[src/rtl/mux_reg_arbiter_if.sv]
// Handshake bundle between two producers, the mux/register arbiter and one consumer.
// The slave modport is the arbiter's view. The master modport is the surrounding logic's view.
interface mux_reg_arbiter_if #(
  parameter int WIDTH = 8
);
  logic             req0_valid;
  logic [WIDTH-1:0] req0_data;
  logic             req0_ready;
  logic             req1_valid;
  logic [WIDTH-1:0] req1_data;
  logic             req1_ready;
  logic             out_valid;
  logic [WIDTH-1:0] out_data;
  logic             out_src;
  logic             out_ready;
  logic             sel;

  modport slave (
    input  req0_valid, req0_data, req1_valid, req1_data, out_ready,
    output req0_ready, req1_ready, out_valid, out_data, out_src, sel
  );

  modport master (
    output req0_valid, req0_data, req1_valid, req1_data, out_ready,
    input  req0_ready, req1_ready, out_valid, out_data, out_src, sel
  );
endinterface

[src/rtl/mux_reg_arbiter.sv]
// Round-robin 2:1 mux feeding one output register, one cycle of latency; readies drop while full and stalled.
// Defining MUX_ARB_BURST_EN lets the last winner keep ties for up to BURST consecutive beats.
module mux_reg_arbiter #(
  parameter int WIDTH = 8,
  parameter int BURST = 4
) (
  input  logic            clk,
  input  logic            rst,
  mux_reg_arbiter_if.slave bus
);
  typedef enum logic {EMPTY = 1'b0, FULL = 1'b1} state_t;

  state_t           r_state;
  state_t           w_state_nxt;
  logic [WIDTH-1:0] r_data;
  logic             r_src;
  logic             r_last;
  logic             w_valid;
  logic             w_load_en;
  logic             w_tie;
  logic             w_keep;
  logic             w_sel;
  logic             w_accept;

  if (BURST < 1 || BURST > 15) begin : g_burst_range
    $error("mux_reg_arbiter: BURST must be within 1..15");
  end

  assign w_valid   = (r_state == FULL);
  assign w_load_en = !w_valid || bus.out_ready;
  assign w_tie     = bus.req0_valid && bus.req1_valid;

`ifdef MUX_ARB_BURST_EN
  localparam logic [3:0] BURST_L = 4'(BURST);
  logic [3:0] r_cnt;

  // A zero count means no burst is running, so a tie falls back to alternation.
  assign w_keep = (r_cnt != 4'd0) && (r_cnt < BURST_L);

  always_ff @(posedge clk) begin
    if (rst) begin
      r_cnt <= 4'd0;
    end else if (w_load_en) begin
      if (!w_accept)
        r_cnt <= 4'd0;
      else if (w_sel != r_last)
        r_cnt <= 4'd1;
      else if (r_cnt != 4'hF)
        r_cnt <= r_cnt + 4'd1;
    end
  end
`else
  assign w_keep = 1'b0;
`endif

  always_comb begin
    w_sel = r_last;
    if (w_tie)
      w_sel = w_keep ? r_last : !r_last;
    else if (bus.req0_valid)
      w_sel = 1'b0;
    else if (bus.req1_valid)
      w_sel = 1'b1;
  end

  assign w_accept = w_load_en && !rst && (w_sel ? bus.req1_valid : bus.req0_valid);

  always_ff @(posedge clk) begin
    if (rst)
      r_state <= EMPTY;
    else
      r_state <= w_state_nxt;
  end

  always_comb begin
    w_state_nxt = r_state;
    if (w_accept)
      w_state_nxt = FULL;
    else if (w_valid && bus.out_ready)
      w_state_nxt = EMPTY;
  end

  always_comb begin
    bus.out_valid  = w_valid;
    bus.sel        = w_sel;
    bus.req0_ready = w_accept && !w_sel;
    bus.req1_ready = w_accept && w_sel;
  end

  always_ff @(posedge clk) begin
    if (rst) begin
      r_data <= '0;
      r_src  <= 1'b0;
      r_last <= 1'b1;
    end else if (w_accept) begin
      r_data <= w_sel ? bus.req1_data : bus.req0_data;
      r_src  <= w_sel;
      r_last <= w_sel;
    end
  end

  assign bus.out_data = r_data;
  assign bus.out_src  = r_src;
endmodule

[src/flat_wrapper.sv]
// flat-port wrapper written by rule: the top's interface ports become plain ports
module mux_reg_arbiter_flat 
#(
  parameter int WIDTH = 8,
  parameter int BURST = 4
)
  (clk, rst, bus_req0_valid, bus_req0_data, bus_req1_valid, bus_req1_data, bus_out_ready, bus_req0_ready, bus_req1_ready, bus_out_valid, bus_out_data, bus_out_src, bus_sel);
  mux_reg_arbiter_if #(.WIDTH(WIDTH)) bus_i ();
  input  logic clk;
  input  logic rst;
  input wire logic [$bits(bus_i.req0_valid)-1:0] bus_req0_valid;
  input wire logic [$bits(bus_i.req0_data)-1:0] bus_req0_data;
  input wire logic [$bits(bus_i.req1_valid)-1:0] bus_req1_valid;
  input wire logic [$bits(bus_i.req1_data)-1:0] bus_req1_data;
  input wire logic [$bits(bus_i.out_ready)-1:0] bus_out_ready;
  output wire logic [$bits(bus_i.req0_ready)-1:0] bus_req0_ready;
  output wire logic [$bits(bus_i.req1_ready)-1:0] bus_req1_ready;
  output wire logic [$bits(bus_i.out_valid)-1:0] bus_out_valid;
  output wire logic [$bits(bus_i.out_data)-1:0] bus_out_data;
  output wire logic [$bits(bus_i.out_src)-1:0] bus_out_src;
  output wire logic [$bits(bus_i.sel)-1:0] bus_sel;
  assign bus_i.req0_valid = bus_req0_valid;
  assign bus_i.req0_data = bus_req0_data;
  assign bus_i.req1_valid = bus_req1_valid;
  assign bus_i.req1_data = bus_req1_data;
  assign bus_i.out_ready = bus_out_ready;
  assign bus_req0_ready = bus_i.req0_ready;
  assign bus_req1_ready = bus_i.req1_ready;
  assign bus_out_valid = bus_i.out_valid;
  assign bus_out_data = bus_i.out_data;
  assign bus_out_src = bus_i.out_src;
  assign bus_sel = bus_i.sel;
  mux_reg_arbiter #(.WIDTH(WIDTH), .BURST(BURST)) u_core (.clk(clk), .rst(rst), .bus(bus_i));
endmodule
[config.mk]
export PLATFORM = asap7
export DESIGN_NAME = mux_reg_arbiter_flat
export DESIGN_NICKNAME = d
export VERILOG_FILES = /design/src/rtl/mux_reg_arbiter_if.sv /design/src/rtl/mux_reg_arbiter.sv /design/src/flat_wrapper.sv
export SDC_FILE = /design/constraint.sdc
export NUM_CORES = 1
export LEC_CHECK = 0
export BUFFER_PORTS_ARGS = -buffer_cell BUFx2_ASAP7_75t_R
export CELL_PAD_IN_SITES_DETAIL_PLACEMENT = 1
export CELL_PAD_IN_SITES_GLOBAL_PLACEMENT = 1
export CORE_UTILIZATION = 33
export CORNER = TC
export DETAILED_ROUTE_END_ITERATION = 8
export PLACE_DENSITY = 0.76
export SETUP_SLACK_MARGIN = 2.0
export SLEW_MARGIN = 10
export SYNTH_ARGS = -nofsm -noshare
export SYNTH_HDL_FRONTEND = slang
export SYNTH_SLANG_ARGS = --single-unit
[constraint.sdc]
# times in ps, capacitances in fF
create_clock -name clk -period 220 [get_ports clk]
set_input_delay 0 -clock clk [delete_from_list [all_inputs] [get_ports clk]]
set_output_delay 0 -clock clk [all_outputs]
set_load 5 [all_outputs]
After elaboration in Yosys (flattened, before gate mapping)
Index checks and enable logic that the tools add are counted.
- mux-type cells: 7
- reduce and logical (&&, ||, !) cells: 12
- operator list (operator ; number):
    $mux W8 ; 1
    $logic_and A1 B1 Y1 ; 6
    $mux W1 ; 6
    $logic_not A1 Y1 ; 4
    $reduce_bool A2 Y1 ; 1
    $logic_or A1 B1 Y1 ; 1
- input port bits: 21
- register bits: 11
- logic and storage cells: 23
- output and inout bits: 13

Logic depth before layout (Yosys ltp)
Gate-level depths: netlist of the first run.
- word-level depth: 6
- mapped depth: 6
- depth with buffers taken out: 4

Worst setup path before layout of the first run
OpenSTA, ideal clock, no wires.
- path type: reg2reg
- start point: register u_core.r_state (netlist: u_core.bus.out_valid)
- end point: register u_core.r_data[0] (netlist: u_core.bus.out_data[0])
- buffers on the path: 1
- stages on the path, launching flop included: 6
- clock period less this slack: 206.5 ps
- path slack: 13.5 ps
- required time: 199.2 ps
- data arrival time: 185.7 ps
- setup time: 20.8 ps
- cells stage by stage: DFFHQNx1 OR2x2 OA211x2 BUFx3 OR3x1 OAI21x1
- cells in the longest elaborated chain, start to end: 4
- ends and longest elaborated chain (element ; line ; source):
    start, declared ; mux_reg_arbiter.sv:13 ; state_t r_state;
    start signal, assigned ; mux_reg_arbiter.sv:72 ; r_state <= w_state_nxt;
    $logic_not A1 Y1 ; mux_reg_arbiter.sv:30 ; assign w_load_en = !w_valid || bus.out_ready;
    $logic_or A1 B1 Y1 ; mux_reg_arbiter.sv:30 ;
    $logic_and A1 B1 Y1 (2 in a row) ; mux_reg_arbiter.sv:66 ; assign w_accept = w_load_en && !rst && (w_sel ? bus.req1_valid : bus.req0_valid);
    end signal, assigned ; mux_reg_arbiter.sv:96 ; r_data <= w_sel ? bus.req1_data : bus.req0_data;
    end, declared ; mux_reg_arbiter.sv:15 ; logic [WIDTH-1:0] r_data;
No other way between the ends.
A chain may end at the register's enable or synchronous reset.

Final worst setup path of the first run
- start point: register u_core.r_state (netlist: u_core.bus.out_valid)
- end point: output bus_req1_ready
- cells in the longest elaborated chain, start to end: 5
- ends and longest elaborated chain (element ; line ; source):
    $logic_not A1 Y1 ; mux_reg_arbiter.sv:30 ;
    $logic_or A1 B1 Y1 ; mux_reg_arbiter.sv:30 ;
    $logic_and A1 B1 Y1 (2 in a row) ; mux_reg_arbiter.sv:66 ;
    $logic_and A1 B1 Y1 ; mux_reg_arbiter.sv:87 ; bus.req1_ready = w_accept && w_sel;
    end, declared ; flat_wrapper.sv:17 ; output wire logic [$bits(bus_i.req1_ready)-1:0] bus_req1_ready;
No other way between the ends.

==> qor.yml, run 1 <==
outcome:
  status: "finished with violations"
  violations: "negative setup slack"
worst_hold_path:
  whs_path_depth: 4
  hp-class: "input port to register"
  hold_end: "u_core.bus.out_valid"
  hold_start: "bus_req1_valid"
placed_design:
  hpwlAfterDp_microns: 176
  gp_congestion: 0.461
  io_buffers: 33
synthesis:
  syn_inst: 74
  ys_warn_count: 1
  avgSynthCellArea_sq_um: 0.121
  synth_area_sq_um: 8.95
  ys_ff_latch: 11
  ys_types: 17
  syn_nets: 95
  ys_seq_area_share_pct: 35.8
power:
  p_per_area_nw_per_um2: 12100
  cellLeakagePower_nw: 13.4
  peakVddDrop_mv: 4.53
setup_path:
  cp-end-kind: "primary output"
  r2r_slack_ps: 3
  rr_worst_depth: 5
  r2r_end: "u_core.bus.out_data[2]"
  worst-path-max-fanout: 5
  reg2reg_from: "u_core.bus.out_valid"
  cp_data_required_time_ps: 220
  arrival_ps: 222
  start_kind: "register"
  path_class: "register to primary output"
route:
  post_drt_wl_per_cell_microns: 1.53
  via_count: 916
  drt_pass1_iterations: 2
  drcViolationCount: 0
  drtIter0Drc: 16
  via_per_inst: 5.15
  postRouteAntennaNets: 0
  routed_wl_microns: 273
global_route:
  grt_max_degree: 13
  grt_pass1_vias: 1015
  grt.overflow.total: 0
  grt_usage_pct: 6.97
  grt_pass1_wl_microns: 448
die:
  io_pins: 34
  die_h_microns: 7.21
  rows: 18
  start_util_pct: 35.9
  die_w_microns: 7.21
  die_area_sq_um: 52.0
  core_area_sq_um: 24.9
timing:
  fin_crit_ps: 222
  setup_viol: 1
  fin_tns_setup_ps: -2.24
  clock_skew_ps: 0.773
  finalHoldViolCount: 0
  fin_crit_sh_pct: 101
  worst_pin_slew_ps: 44.8
  slew_headroom_pct: 86.0
  fmax_ghz: 4.50
  fin_ws_ps: -2.24
  grt_setup_unrepaired: "yes"
  drv_slew: 0
layout:
  drive_gt1_share_pct: 57.7
  n_antenna_cell: 0
  fillers: 223
  nNetsFinal: 164
  synthToLayoutAreaGrowth_pct: 71.0
  fin_util_pct: 61.4
clock_tree:
  h-tree-depth: 1
  cts_buffers: 3
  cts_buffer_depth: 2
  path_clk_slew_ps: 21
  tritoncts: "done"
  clock-root-buffer: "BUFx2"
  cts.sinks: 11
  clk_latency_ps: 41
job:
  max_cap_violations: 0
## cell usage in the layout, fill, tap and decap left out, types with 2 or more instances in the layout
cell	count
AND3x1	8
INVx1	11
BUFx2	61
DFFHQNx1	11
OA211x2	2
AOI21x1	9
OR3x1	9
OAI21x1	8
OR2x2	2
BUFx6f	3
NAND2x1	2
BUFx3	9
## power breakdown
group / internal [W] / switching (W) / total [W]
Clock: 0.0000184 / 0.0000220 / 0.0000404
Sequential: 0.0000668 / 0.00000359 / 0.0000704
Combinational: 0.0000364 / 0.0000381 / 0.0000745
Total: 0.000122 / 0.0000637 / 0.000185
## Yosys cell counts (all sizes together)
cell type | count | area, sq um
NAND2 | 3 | 0.321
OA211 | 2 | 0.233
NOR2 | 2 | 0.233
DFFHQN | 11 | 3.21
OR3 | 9 | 0.787
AO21 | 1 | 0.0875
OAI21 | 8 | 0.933
AOI21 | 9 | 1.05
INV | 12 | 0.525
AND3 | 8 | 0.700
BUF | 5 | 0.525
AND2 | 1 | 0.0875
OR2 | 3 | 0.262
## sequential cells by signal, indices dropped and copies added (netlist names)
name,cells
u_core.bus.out_valid,1
u_core.bus.out_src,1
u_core.r_last,1
u_core.bus.out_data,8
## metal layers
layer / wire length [microns] / GRT usage, % / vias to the layer above
M5: 20 / 4.19 / 0
M6: 0 / 0 / 0
M7: 0 / 0 / -
M4: 16 / 1.64 / 26
M1: - / - / 379
M3: 131 / 13.9 / 41
M2: 105 / 14.4 / 470
## worst max-delay path by stage
stage	start	end	slack, ps	cells after the start
floorplan	u_core.bus.out_valid	u_core.bus.out_data[0]	14	5
global placement	u_core.r_last	bus_req1_ready	19	5
detailed placement	u_core.bus.out_valid	u_core.bus.out_data[2]	15	4
CTS	u_core.bus.out_valid	bus_req1_ready	-2	4
global route	u_core.bus.out_valid	bus_req1_ready	-10	4
finish	u_core.bus.out_valid	bus_req1_ready	-2	4
## layout make-up
| type | instances | area [sq um] | share of cell area [%] |
|---|---|---|---|
| tap | 36 | 1.05 | 6.86 |
| timing repair buffer | 69 | 5.38 | 35.1 |
| inverter | 12 | 0.539 | 3.52 |
| sequential | 11 | 3.21 | 21.0 |
| multi-input combinational | 46 | 4.84 | 31.6 |
| clock buffer | 4 | 0.292 | 1.90 |
## critical path: stages, from the launching register on
cell and delay, ps:
DFFHQNx1 61, OR2x2 30, OA211x2 45, AND2x4 25
BUFx6f 18
## cells by family (layout without fill, tap and decap cells)
group,count (synthesis),after routing,share of synthesized area [%]
buffers and inverters,17,85,11.7
DFF,11,11,35.8
and+or+nand+nor,26,26,26.7
AOI/OAI and AO/OA,20,20,25.7
## metrics by stage
step	setup slack, ps	total power [W]	instances	area, sq um	hold slack (ps)
after detailed placement	15.3	0.000130	142	12.2	27.5
after floorplan	13.5	0.000113	74	8.95	6.21
after CTS	-2.50	0.000182	177	15.0	0.904
after global placement	18.6	0.000129	142	12.2	27.1
final	-2.24	0.000185	178	15.3	0.946
after global routing	-10.4	0.000191	178	15.3	1.83
## repair_timing
item	in CTS	in global routing
endpoints found under the setup margin	3	6
endpoints found under the hold margin	10	0
hold buffers	26	0
gates resized for setup	4	7
pin swaps	3	4
setup buffers	5	1
(Power assumes the default switching activity.)
==> run 2: changes to the inputs <==
--- a/config.mk
+++ b/config.mk
@@ -5,10 +5,11 @@
 export SDC_FILE = /design/constraint.sdc
 export NUM_CORES = 1
 export LEC_CHECK = 0
+export ABC_AREA = 1
 export BUFFER_PORTS_ARGS = -buffer_cell BUFx2_ASAP7_75t_R
 export CELL_PAD_IN_SITES_DETAIL_PLACEMENT = 1
 export CELL_PAD_IN_SITES_GLOBAL_PLACEMENT = 1
-export CORE_UTILIZATION = 33
+export CORE_UTILIZATION = 35
 export CORNER = TC
 export DETAILED_ROUTE_END_ITERATION = 8
 export PLACE_DENSITY = 0.76
==> run 2 against run 1 <==
The flow now finishes without violations; critical endpoint unchanged; first-iteration DRC count down 44%; setup slack better by 12 ps; clock-buffer cell count unchanged; final area rose by 12%; routed wire length decreased by 6.2%; global-route usage shrank 1.0 points; utilization down 5.2 points; via count increased by 7.0%; clock power shrank 4%; combinational power grew 17%.
==> qor.yml, run 2 <==
outcome:
  status: "complete, no violations"  # was finished with violations
timing:
  hold-worst-slack_ps: 1.73  # was 0.946 ps
  fin_tns_setup_ps: 0  # was -2.24 ps
  fin_crit_sh_pct: 95.5  # was 101%
  drv_slew: 0  # unchanged
  slew_headroom_pct: 86.7  # was 86.0%
  setup_viol: 0  # was 1
  fin_crit_ps: 210  # was 222 ps
  clock_skew_ps: 1.99  # was 0.773 ps
  finalHoldViolCount: 0  # unchanged
  fmax_ghz: 4.76  # was 4.50 GHz
  grt_setup_unrepaired: "yes"  # unchanged
  worst_pin_slew_ps: 42.5  # was 44.8 ps
layout:
  nNetsFinal: 191  # was 164
  multi_input_area_sq_um: 6.49  # was 4.84 sq um
  largest_register_ffs: 8  # unchanged
  final_common_cell: "BUFx2"  # unchanged
  layout_common_cells: "52 x BUFx2, 30 x INVx1, 26 x OAI21x1"  # was 61 x BUFx2, 11 x INVx1, 11 x DFFHQNx1
  ff_latch_area_sq_um: 3.21  # unchanged
  synthToLayoutAreaGrowth_pct: 49.3  # was 71.0%
  drive_gt1_share_pct: 46.7  # was 57.7%
  n_antenna_cell: 0  # unchanged
  fillers: 275  # was 223
synthesis:
  yosysTopAreaCell: "DFFHQNx1"  # unchanged
  ys.flop_type: "DFFHQNx1"  # unchanged
  ys_types: 12  # was 17
  ys_seq_area_share_pct: 27.8  # was 35.8%
  synth_area_sq_um: 11.5  # was 8.95 sq um
  ys_warn_count: 1  # unchanged
  syn_inst: 108  # was 74
  synthArstFlopShare_pct: 0  # unchanged
  synth_area_leaders: "DFFHQNx1 28%, OAI21x1 26%, INVx1 12%"  # was DFFHQNx1 36%, AOI21x1 12%, OAI21x1 10%
  yosysTopAreaCellShare_pct: 27.8  # was 35.8%
  avgSynthCellArea_sq_um: 0.107  # was 0.121 sq um
  synth.most_common_cell: "INVx1"  # unchanged
  synth_common_cells: "31 x INVx1, 26 x OAI21x1, 11 x DFFHQNx1, 11 x NAND2x1, 10 x NOR2x1"  # was 12 x INVx1, 11 x DFFHQNx1, 9 x AOI21x1, 9 x OR3x1
  syn_nets: 129  # was 95
  ys_ff_latch: 11  # unchanged
global_route:
  grt_pass1_vias: 1047  # was 1015
  grt_max_degree: 11  # was 13
  grt_pass1_wl_microns: 452  # was 448 microns
  grt_usage_pct: 5.96  # was 6.97%
  top_usage_layer: "M2"  # unchanged
  grt.overflow.total: 0  # unchanged
  grt_use_m4_pct: 1.96  # was 1.64%
  use_m3_pct: 11.4  # was 13.9%
  grt_util_m2_pct: 12.4  # was 14.4%
route:
  drcViolationCount: 0  # unchanged
  postRouteAntennaNets: 0  # unchanged
  drt_pass1_iterations: 2  # unchanged
  routed_wl_microns: 256  # was 273 microns
  via_count: 980  # was 916
  via_per_inst: 4.69  # was 5.15
  drtIter0Drc: 9  # was 16
  post_drt_wl_per_cell_microns: 1.22  # was 1.53 microns
die:
  die_w_microns: 7.74  # was 7.21 microns
  start_util_pct: 37.7  # was 35.9%
  die_h_microns: 7.74  # was 7.21 microns
  core_area_sq_um: 30.6  # was 24.9 sq um
  rows: 20  # was 18
  io_pins: 34  # unchanged
  die_area_sq_um: 59.9  # was 52.0 sq um
clock_tree:
  path_clk_slew_ps: 22  # was 21 ps
  clk_latency_ps: 40  # was 41 ps
  cts.sinks: 11  # unchanged
  cts_buffer_depth: 2  # unchanged
  cts_buffers: 3  # unchanged
  h-tree-depth: 1  # unchanged
  clock-root-buffer: "BUFx2"  # unchanged
  tritoncts: "done"  # unchanged
placed_design:
  io_buffers: 33  # unchanged
  gp_congestion: 0.466  # was 0.461
  hpwlAfterDp_microns: 189  # was 176 microns
setup_path:
  reg2reg_from: "u_core.r_last"  # was u_core.bus.out_valid
  start_kind: "register"  # unchanged
  cp-end-kind: "primary output"  # unchanged
  path_class: "register to primary output"  # unchanged
  cp_data_required_time_ps: 220  # about the same
  arrival_ps: 210  # was 222 ps
  startpoint: "u_core.r_last"  # was u_core.bus.out_valid
  worst-path-max-fanout: 4  # was 5
job:
  max_cap_violations: 0  # unchanged
power:
  cellLeakagePower_nw: 13.8  # was 13.4 nW
  peakVddDrop_mv: 5.62  # was 4.53 mV
  p_per_area_nw_per_um2: 11500  # was 12100 nW/um^2
worst_hold_path:
  hold_start: "rst"  # was bus_req1_valid
  hp-class: "input port to register"  # unchanged
## run 2: worst paths after layout
kind                            cells past startpoint                endpoint  slack (ps)
worst min-delay path                                4    u_core.bus.out_valid           2
worst max-delay path                                6          bus_req1_ready          10
worst min register to register                      3      u_core.bus.out_src          63
worst max register to register                      7  u_core.bus.out_data[7]          16
## run 2: per-stage QoR
step	instances	setup slack [ps]	utilization (%)	instance area [sq um]	total power, W
finish	209	9.84	56.2	17.2	0.000198
global route	209	0.0131	56.2	17.2	0.000207
CTS	208	2.12	55.9	17.1	0.000199
detailed placement	182	23.7	49.2	15.1	0.000149
global placement	182	26.9	49.2	15.1	0.000148
floorplan	108	8.29	-	11.5	0.000131
## run 2: power by group
group / switching [W] / internal, W / leakage [nW]
logic: 0.0000486 / 0.0000381 / 11.1
registers: 0.00000471 / 0.0000682 / 2.50
clock network: 0.0000203 / 0.0000184 / 0.273
total: 0.0000736 / 0.000125 / 13.8
## run 2: final cells by class
class	count	share of cell area, %
Timing Repair Buffer	61	27.3
Multi-Input combinational cell	62	37.7
Clock buffer	4	1.69
Tap cell	40	6.77
Sequential cell	11	18.6
Inverter	31	7.96
## run 2: layer usage
layer	wire length, microns	vias up
M1	-	439
M2	99	484
M3	121	41
M4	16	16
M5	18	0
M6	0	0
M7	0	-
## run 2: cells by family after synthesis
kind of cell	synth area share (%)
buffers and inverters	15.9
and+or+nand+nor	27.1
AOI/OAI and AO/OA	29.2
DFF	27.8
## run 2: timing repair
action / 4_1_cts / 5_1_grt
gates resized for setup: 1 / 2
endpoints found under the setup margin: 3 / 2
pin swaps: 2 / 2
hold buffers: 17 / 0
setup buffers: 5 / 1
hold endpoints to repair: 10 / 0
## run 2: worst max-delay path, cell delays in order (launching register included)
cell,delay (ps)
DFFHQNx1,66
INVx2,17
NOR2x2,16
NOR2x2,17
NAND2x1,18
INVx1,10
BUFx3,23
==> run 3: changes to the inputs <==
--- a/config.mk
+++ b/config.mk
@@ -9,10 +9,10 @@
 export BUFFER_PORTS_ARGS = -buffer_cell BUFx2_ASAP7_75t_R
 export CELL_PAD_IN_SITES_DETAIL_PLACEMENT = 1
 export CELL_PAD_IN_SITES_GLOBAL_PLACEMENT = 1
-export CORE_UTILIZATION = 35
+export CORE_UTILIZATION = 36
 export CORNER = TC
 export DETAILED_ROUTE_END_ITERATION = 8
-export PLACE_DENSITY = 0.76
+export PLACE_DENSITY = 0.78
 export SETUP_SLACK_MARGIN = 2.0
 export SLEW_MARGIN = 10
 export SYNTH_ARGS = -nofsm -noshare
==> constraint.sdc (replaced) <==
# times in ps, capacitances in fF
create_clock -name clk -period 230 [get_ports clk]
set_input_delay 0 -clock clk [delete_from_list [all_inputs] [get_ports clk]]
set_output_delay 0 -clock clk [all_outputs]
set_load 5 [all_outputs]
==> run 3 against run 2 <==
Clock power is 4% lower; largest power group unchanged; hold slack better by 7.7 ps; critical endpoint unchanged; largest cell class unchanged; first-iteration DRC count is 78% lower; register-to-register slack better by 4 ps; clock-buffer cell count stayed put; critical path depth stayed put; sequential share of layout area is 0.30 points higher; utilization is 0.37 points lower.
==> qor.yml, run 3 (synthesis results as in run 2) <==
global_route:
  grt_pass1_vias: 1047  # unchanged
  grt_usage_pct: 5.85  # was 5.96%
  grt_max_degree: 11  # unchanged
  top_usage_layer: "M3"  # was M2
  grt_util_m2_pct: 11.1  # was 12.4%
  grt.overflow.total: 0  # unchanged
  grt_use_m4_pct: 2.33  # was 1.96%
  grt_pass1_wl_microns: 438  # was 452 microns
  use_m3_pct: 12.3  # was 11.4%
route:
  wl_m4_microns: 25  # was 16 microns
  postRouteAntennaNets: 0  # unchanged
  routed_wl_microns: 252  # was 256 microns
  via_count: 973  # was 980
  drtIter0Drc: 2  # was 9
  wl_m2_microns: 91  # was 99 microns
  drt_pass1_iterations: 2  # unchanged
  drcViolationCount: 0  # unchanged
  post_drt_wl_per_cell_microns: 1.22  # about the same
  wl_m3_microns: 121  # unchanged
  via_per_inst: 4.70  # was 4.69
placed_design:
  gp_congestion: 0.463  # was 0.466
  place_area_sq_um: 15.1  # unchanged
  preCtsSetupSlack_ps: 34.2  # was 23.7 ps
  hpwlAfterDp_microns: 191  # was 189 microns
  io_buffers: 33  # unchanged
clock_tree:
  clock-root-buffer: "BUFx2"  # unchanged
  tritoncts: "done"  # unchanged
  cts_buffer_depth: 2  # unchanged
  path_clk_slew_ps: 22  # about the same
  clk_latency_ps: 40  # about the same
  cts.sinks: 11  # unchanged
  cts_buffers: 3  # unchanged
  h-tree-depth: 1  # unchanged
timing:
  fin_crit_sh_pct: 94.4
  worst_pin_slew_ps: 44.5  # was 42.5 ps
  clock_skew_ps: 2.04  # was 1.99 ps
  fin_crit_ps: 217
  slew_headroom_pct: 86.1  # was 86.7%
  finalHoldViolCount: 0  # unchanged
  fin_tns_setup_ps: 0  # unchanged
  fmax_ghz: 4.61
  fin_ws_ps: 12.9  # was 9.84 ps
  drv_slew: 0  # unchanged
  setup_viol: 0  # unchanged
  hold-worst-slack_ps: 9.48  # was 1.73 ps
  grt_setup_unrepaired: "no"  # was yes
setup_path:
  path_class: "register to primary output"  # unchanged
  cp-end-kind: "primary output"  # unchanged
  r2r_slack_ps: 20  # was 16 ps
  cp_data_required_time_ps: 230  # was 220 ps
  reg2reg_from: "u_core.r_last"  # unchanged
  arrival_ps: 217  # was 210 ps
  start_kind: "register"  # unchanged
  rr_worst_depth: 7  # unchanged
  r2r_end: "u_core.bus.out_data[4]"  # was u_core.bus.out_data[7]
  worst-path-max-fanout: 5  # was 4
die:
  die_w_microns: 7.66  # was 7.74 microns
  core_area_sq_um: 30.3  # was 30.6 sq um
  rows: 20  # unchanged
  die_h_microns: 7.66  # was 7.74 microns
  die_area_sq_um: 58.7  # was 59.9 sq um
  io_pins: 34  # unchanged
  start_util_pct: 38.0  # was 37.7%
layout:
  fillers: 267  # was 275
  nNetsFinal: 189  # was 191
  layout_common_cells: "55 x BUFx2, 30 x INVx1, 26 x OAI21x1"  # was 52 x BUFx2, 30 x INVx1, 26 x OAI21x1
  synthToLayoutAreaGrowth_pct: 46.9  # was 49.3%
  fin_util_pct: 55.9  # was 56.2%
  n_antenna_cell: 0  # unchanged
  largest_register_ffs: 8  # unchanged
  final_common_cell: "BUFx2"  # unchanged
  design_area_sq_um: 16.9  # was 17.2 sq um
  drive_gt1_share_pct: 46.1  # was 46.7%
worst_hold_path:
  hp-class: "input port to register"  # unchanged
  hold_end: "u_core.bus.out_src"  # was u_core.bus.out_valid
  whs_path_depth: 5  # was 4
  hold_start: "bus_out_ready"  # was rst
power:
  p_per_area_nw_per_um2: 11100  # was 11500 nW/um^2
  peakVddDrop_mv: 5.28  # was 5.62 mV
  cellLeakagePower_nw: 13.4  # was 13.8 nW
outcome:
  status: "complete, no violations"  # unchanged
job:
  max_cap_violations: 0  # unchanged
## run 3: how the worst max path moves through the flow
stage / start / depth (start not counted) / to
6_report: u_core.r_last / 6 / bus_req1_ready
5_1_grt: u_core.r_last / 6 / bus_req1_ready
4_1_cts: u_core.r_last / 6 / bus_req1_ready
3_5_place_dp: u_core.r_last / 6 / u_core.bus.out_data[3]
3_3_place_gp: u_core.r_last / 6 / u_core.bus.out_data[3]
2_1_floorplan: u_core.r_last / 6 / u_core.bus.out_data[1]
## run 3: per-layer routing
metal | up-vias | share of wire, %
M4 | 17 | 9.9
M6 | 0 | 0
M5 | 0 | 5.6
M3 | 41 | 48
M2 | 480 | 36
M1 | 435 | -
M7 | - | 0
## run 3: cell type report
class	instances	area [sq um]	share of cell area (%)
multi-input combinational	62	6.49	38.3
timing repair buffer	59	4.42	26.1
sequential	11	3.21	18.9
inverter	31	1.37	8.09
tap	40	1.17	6.88
clock buffer	4	0.292	1.72
## run 3: worst max-delay path: stages (launching register included)
cell,delay (ps)
DFFHQNx1,66
INVx2,18
NOR2x2,16
NOR2x2,18
NAND2x1,20
INVx1,10
BUFx2,27
## run 3: stage by stage
| stage | instances | total power [W] |
|---|---|---|
| floorplan | 108 | 0.000125 |
| global placement | 182 | 0.000142 |
| detailed placement | 182 | 0.000143 |
| CTS | 206 | 0.000189 |
| global route | 207 | 0.000195 |
| finish | 207 | 0.000188 |
## run 3: where the power goes
group / internal (W) / switching, W
combinational: 0.0000346 / 0.0000459
clock: 0.0000176 / 0.0000197
sequential: 0.0000653 / 0.00000453
total: 0.000117 / 0.0000701
## run 3: repair_timing
item                                    in CTS  in global routing
hold buffers                                17                  1
setup buffers                                3                  0
pin swaps                                    2                  0
endpoints found under the setup margin       2                  2
resized for setup                            0                  1
endpoints found under the hold margin       10                  1
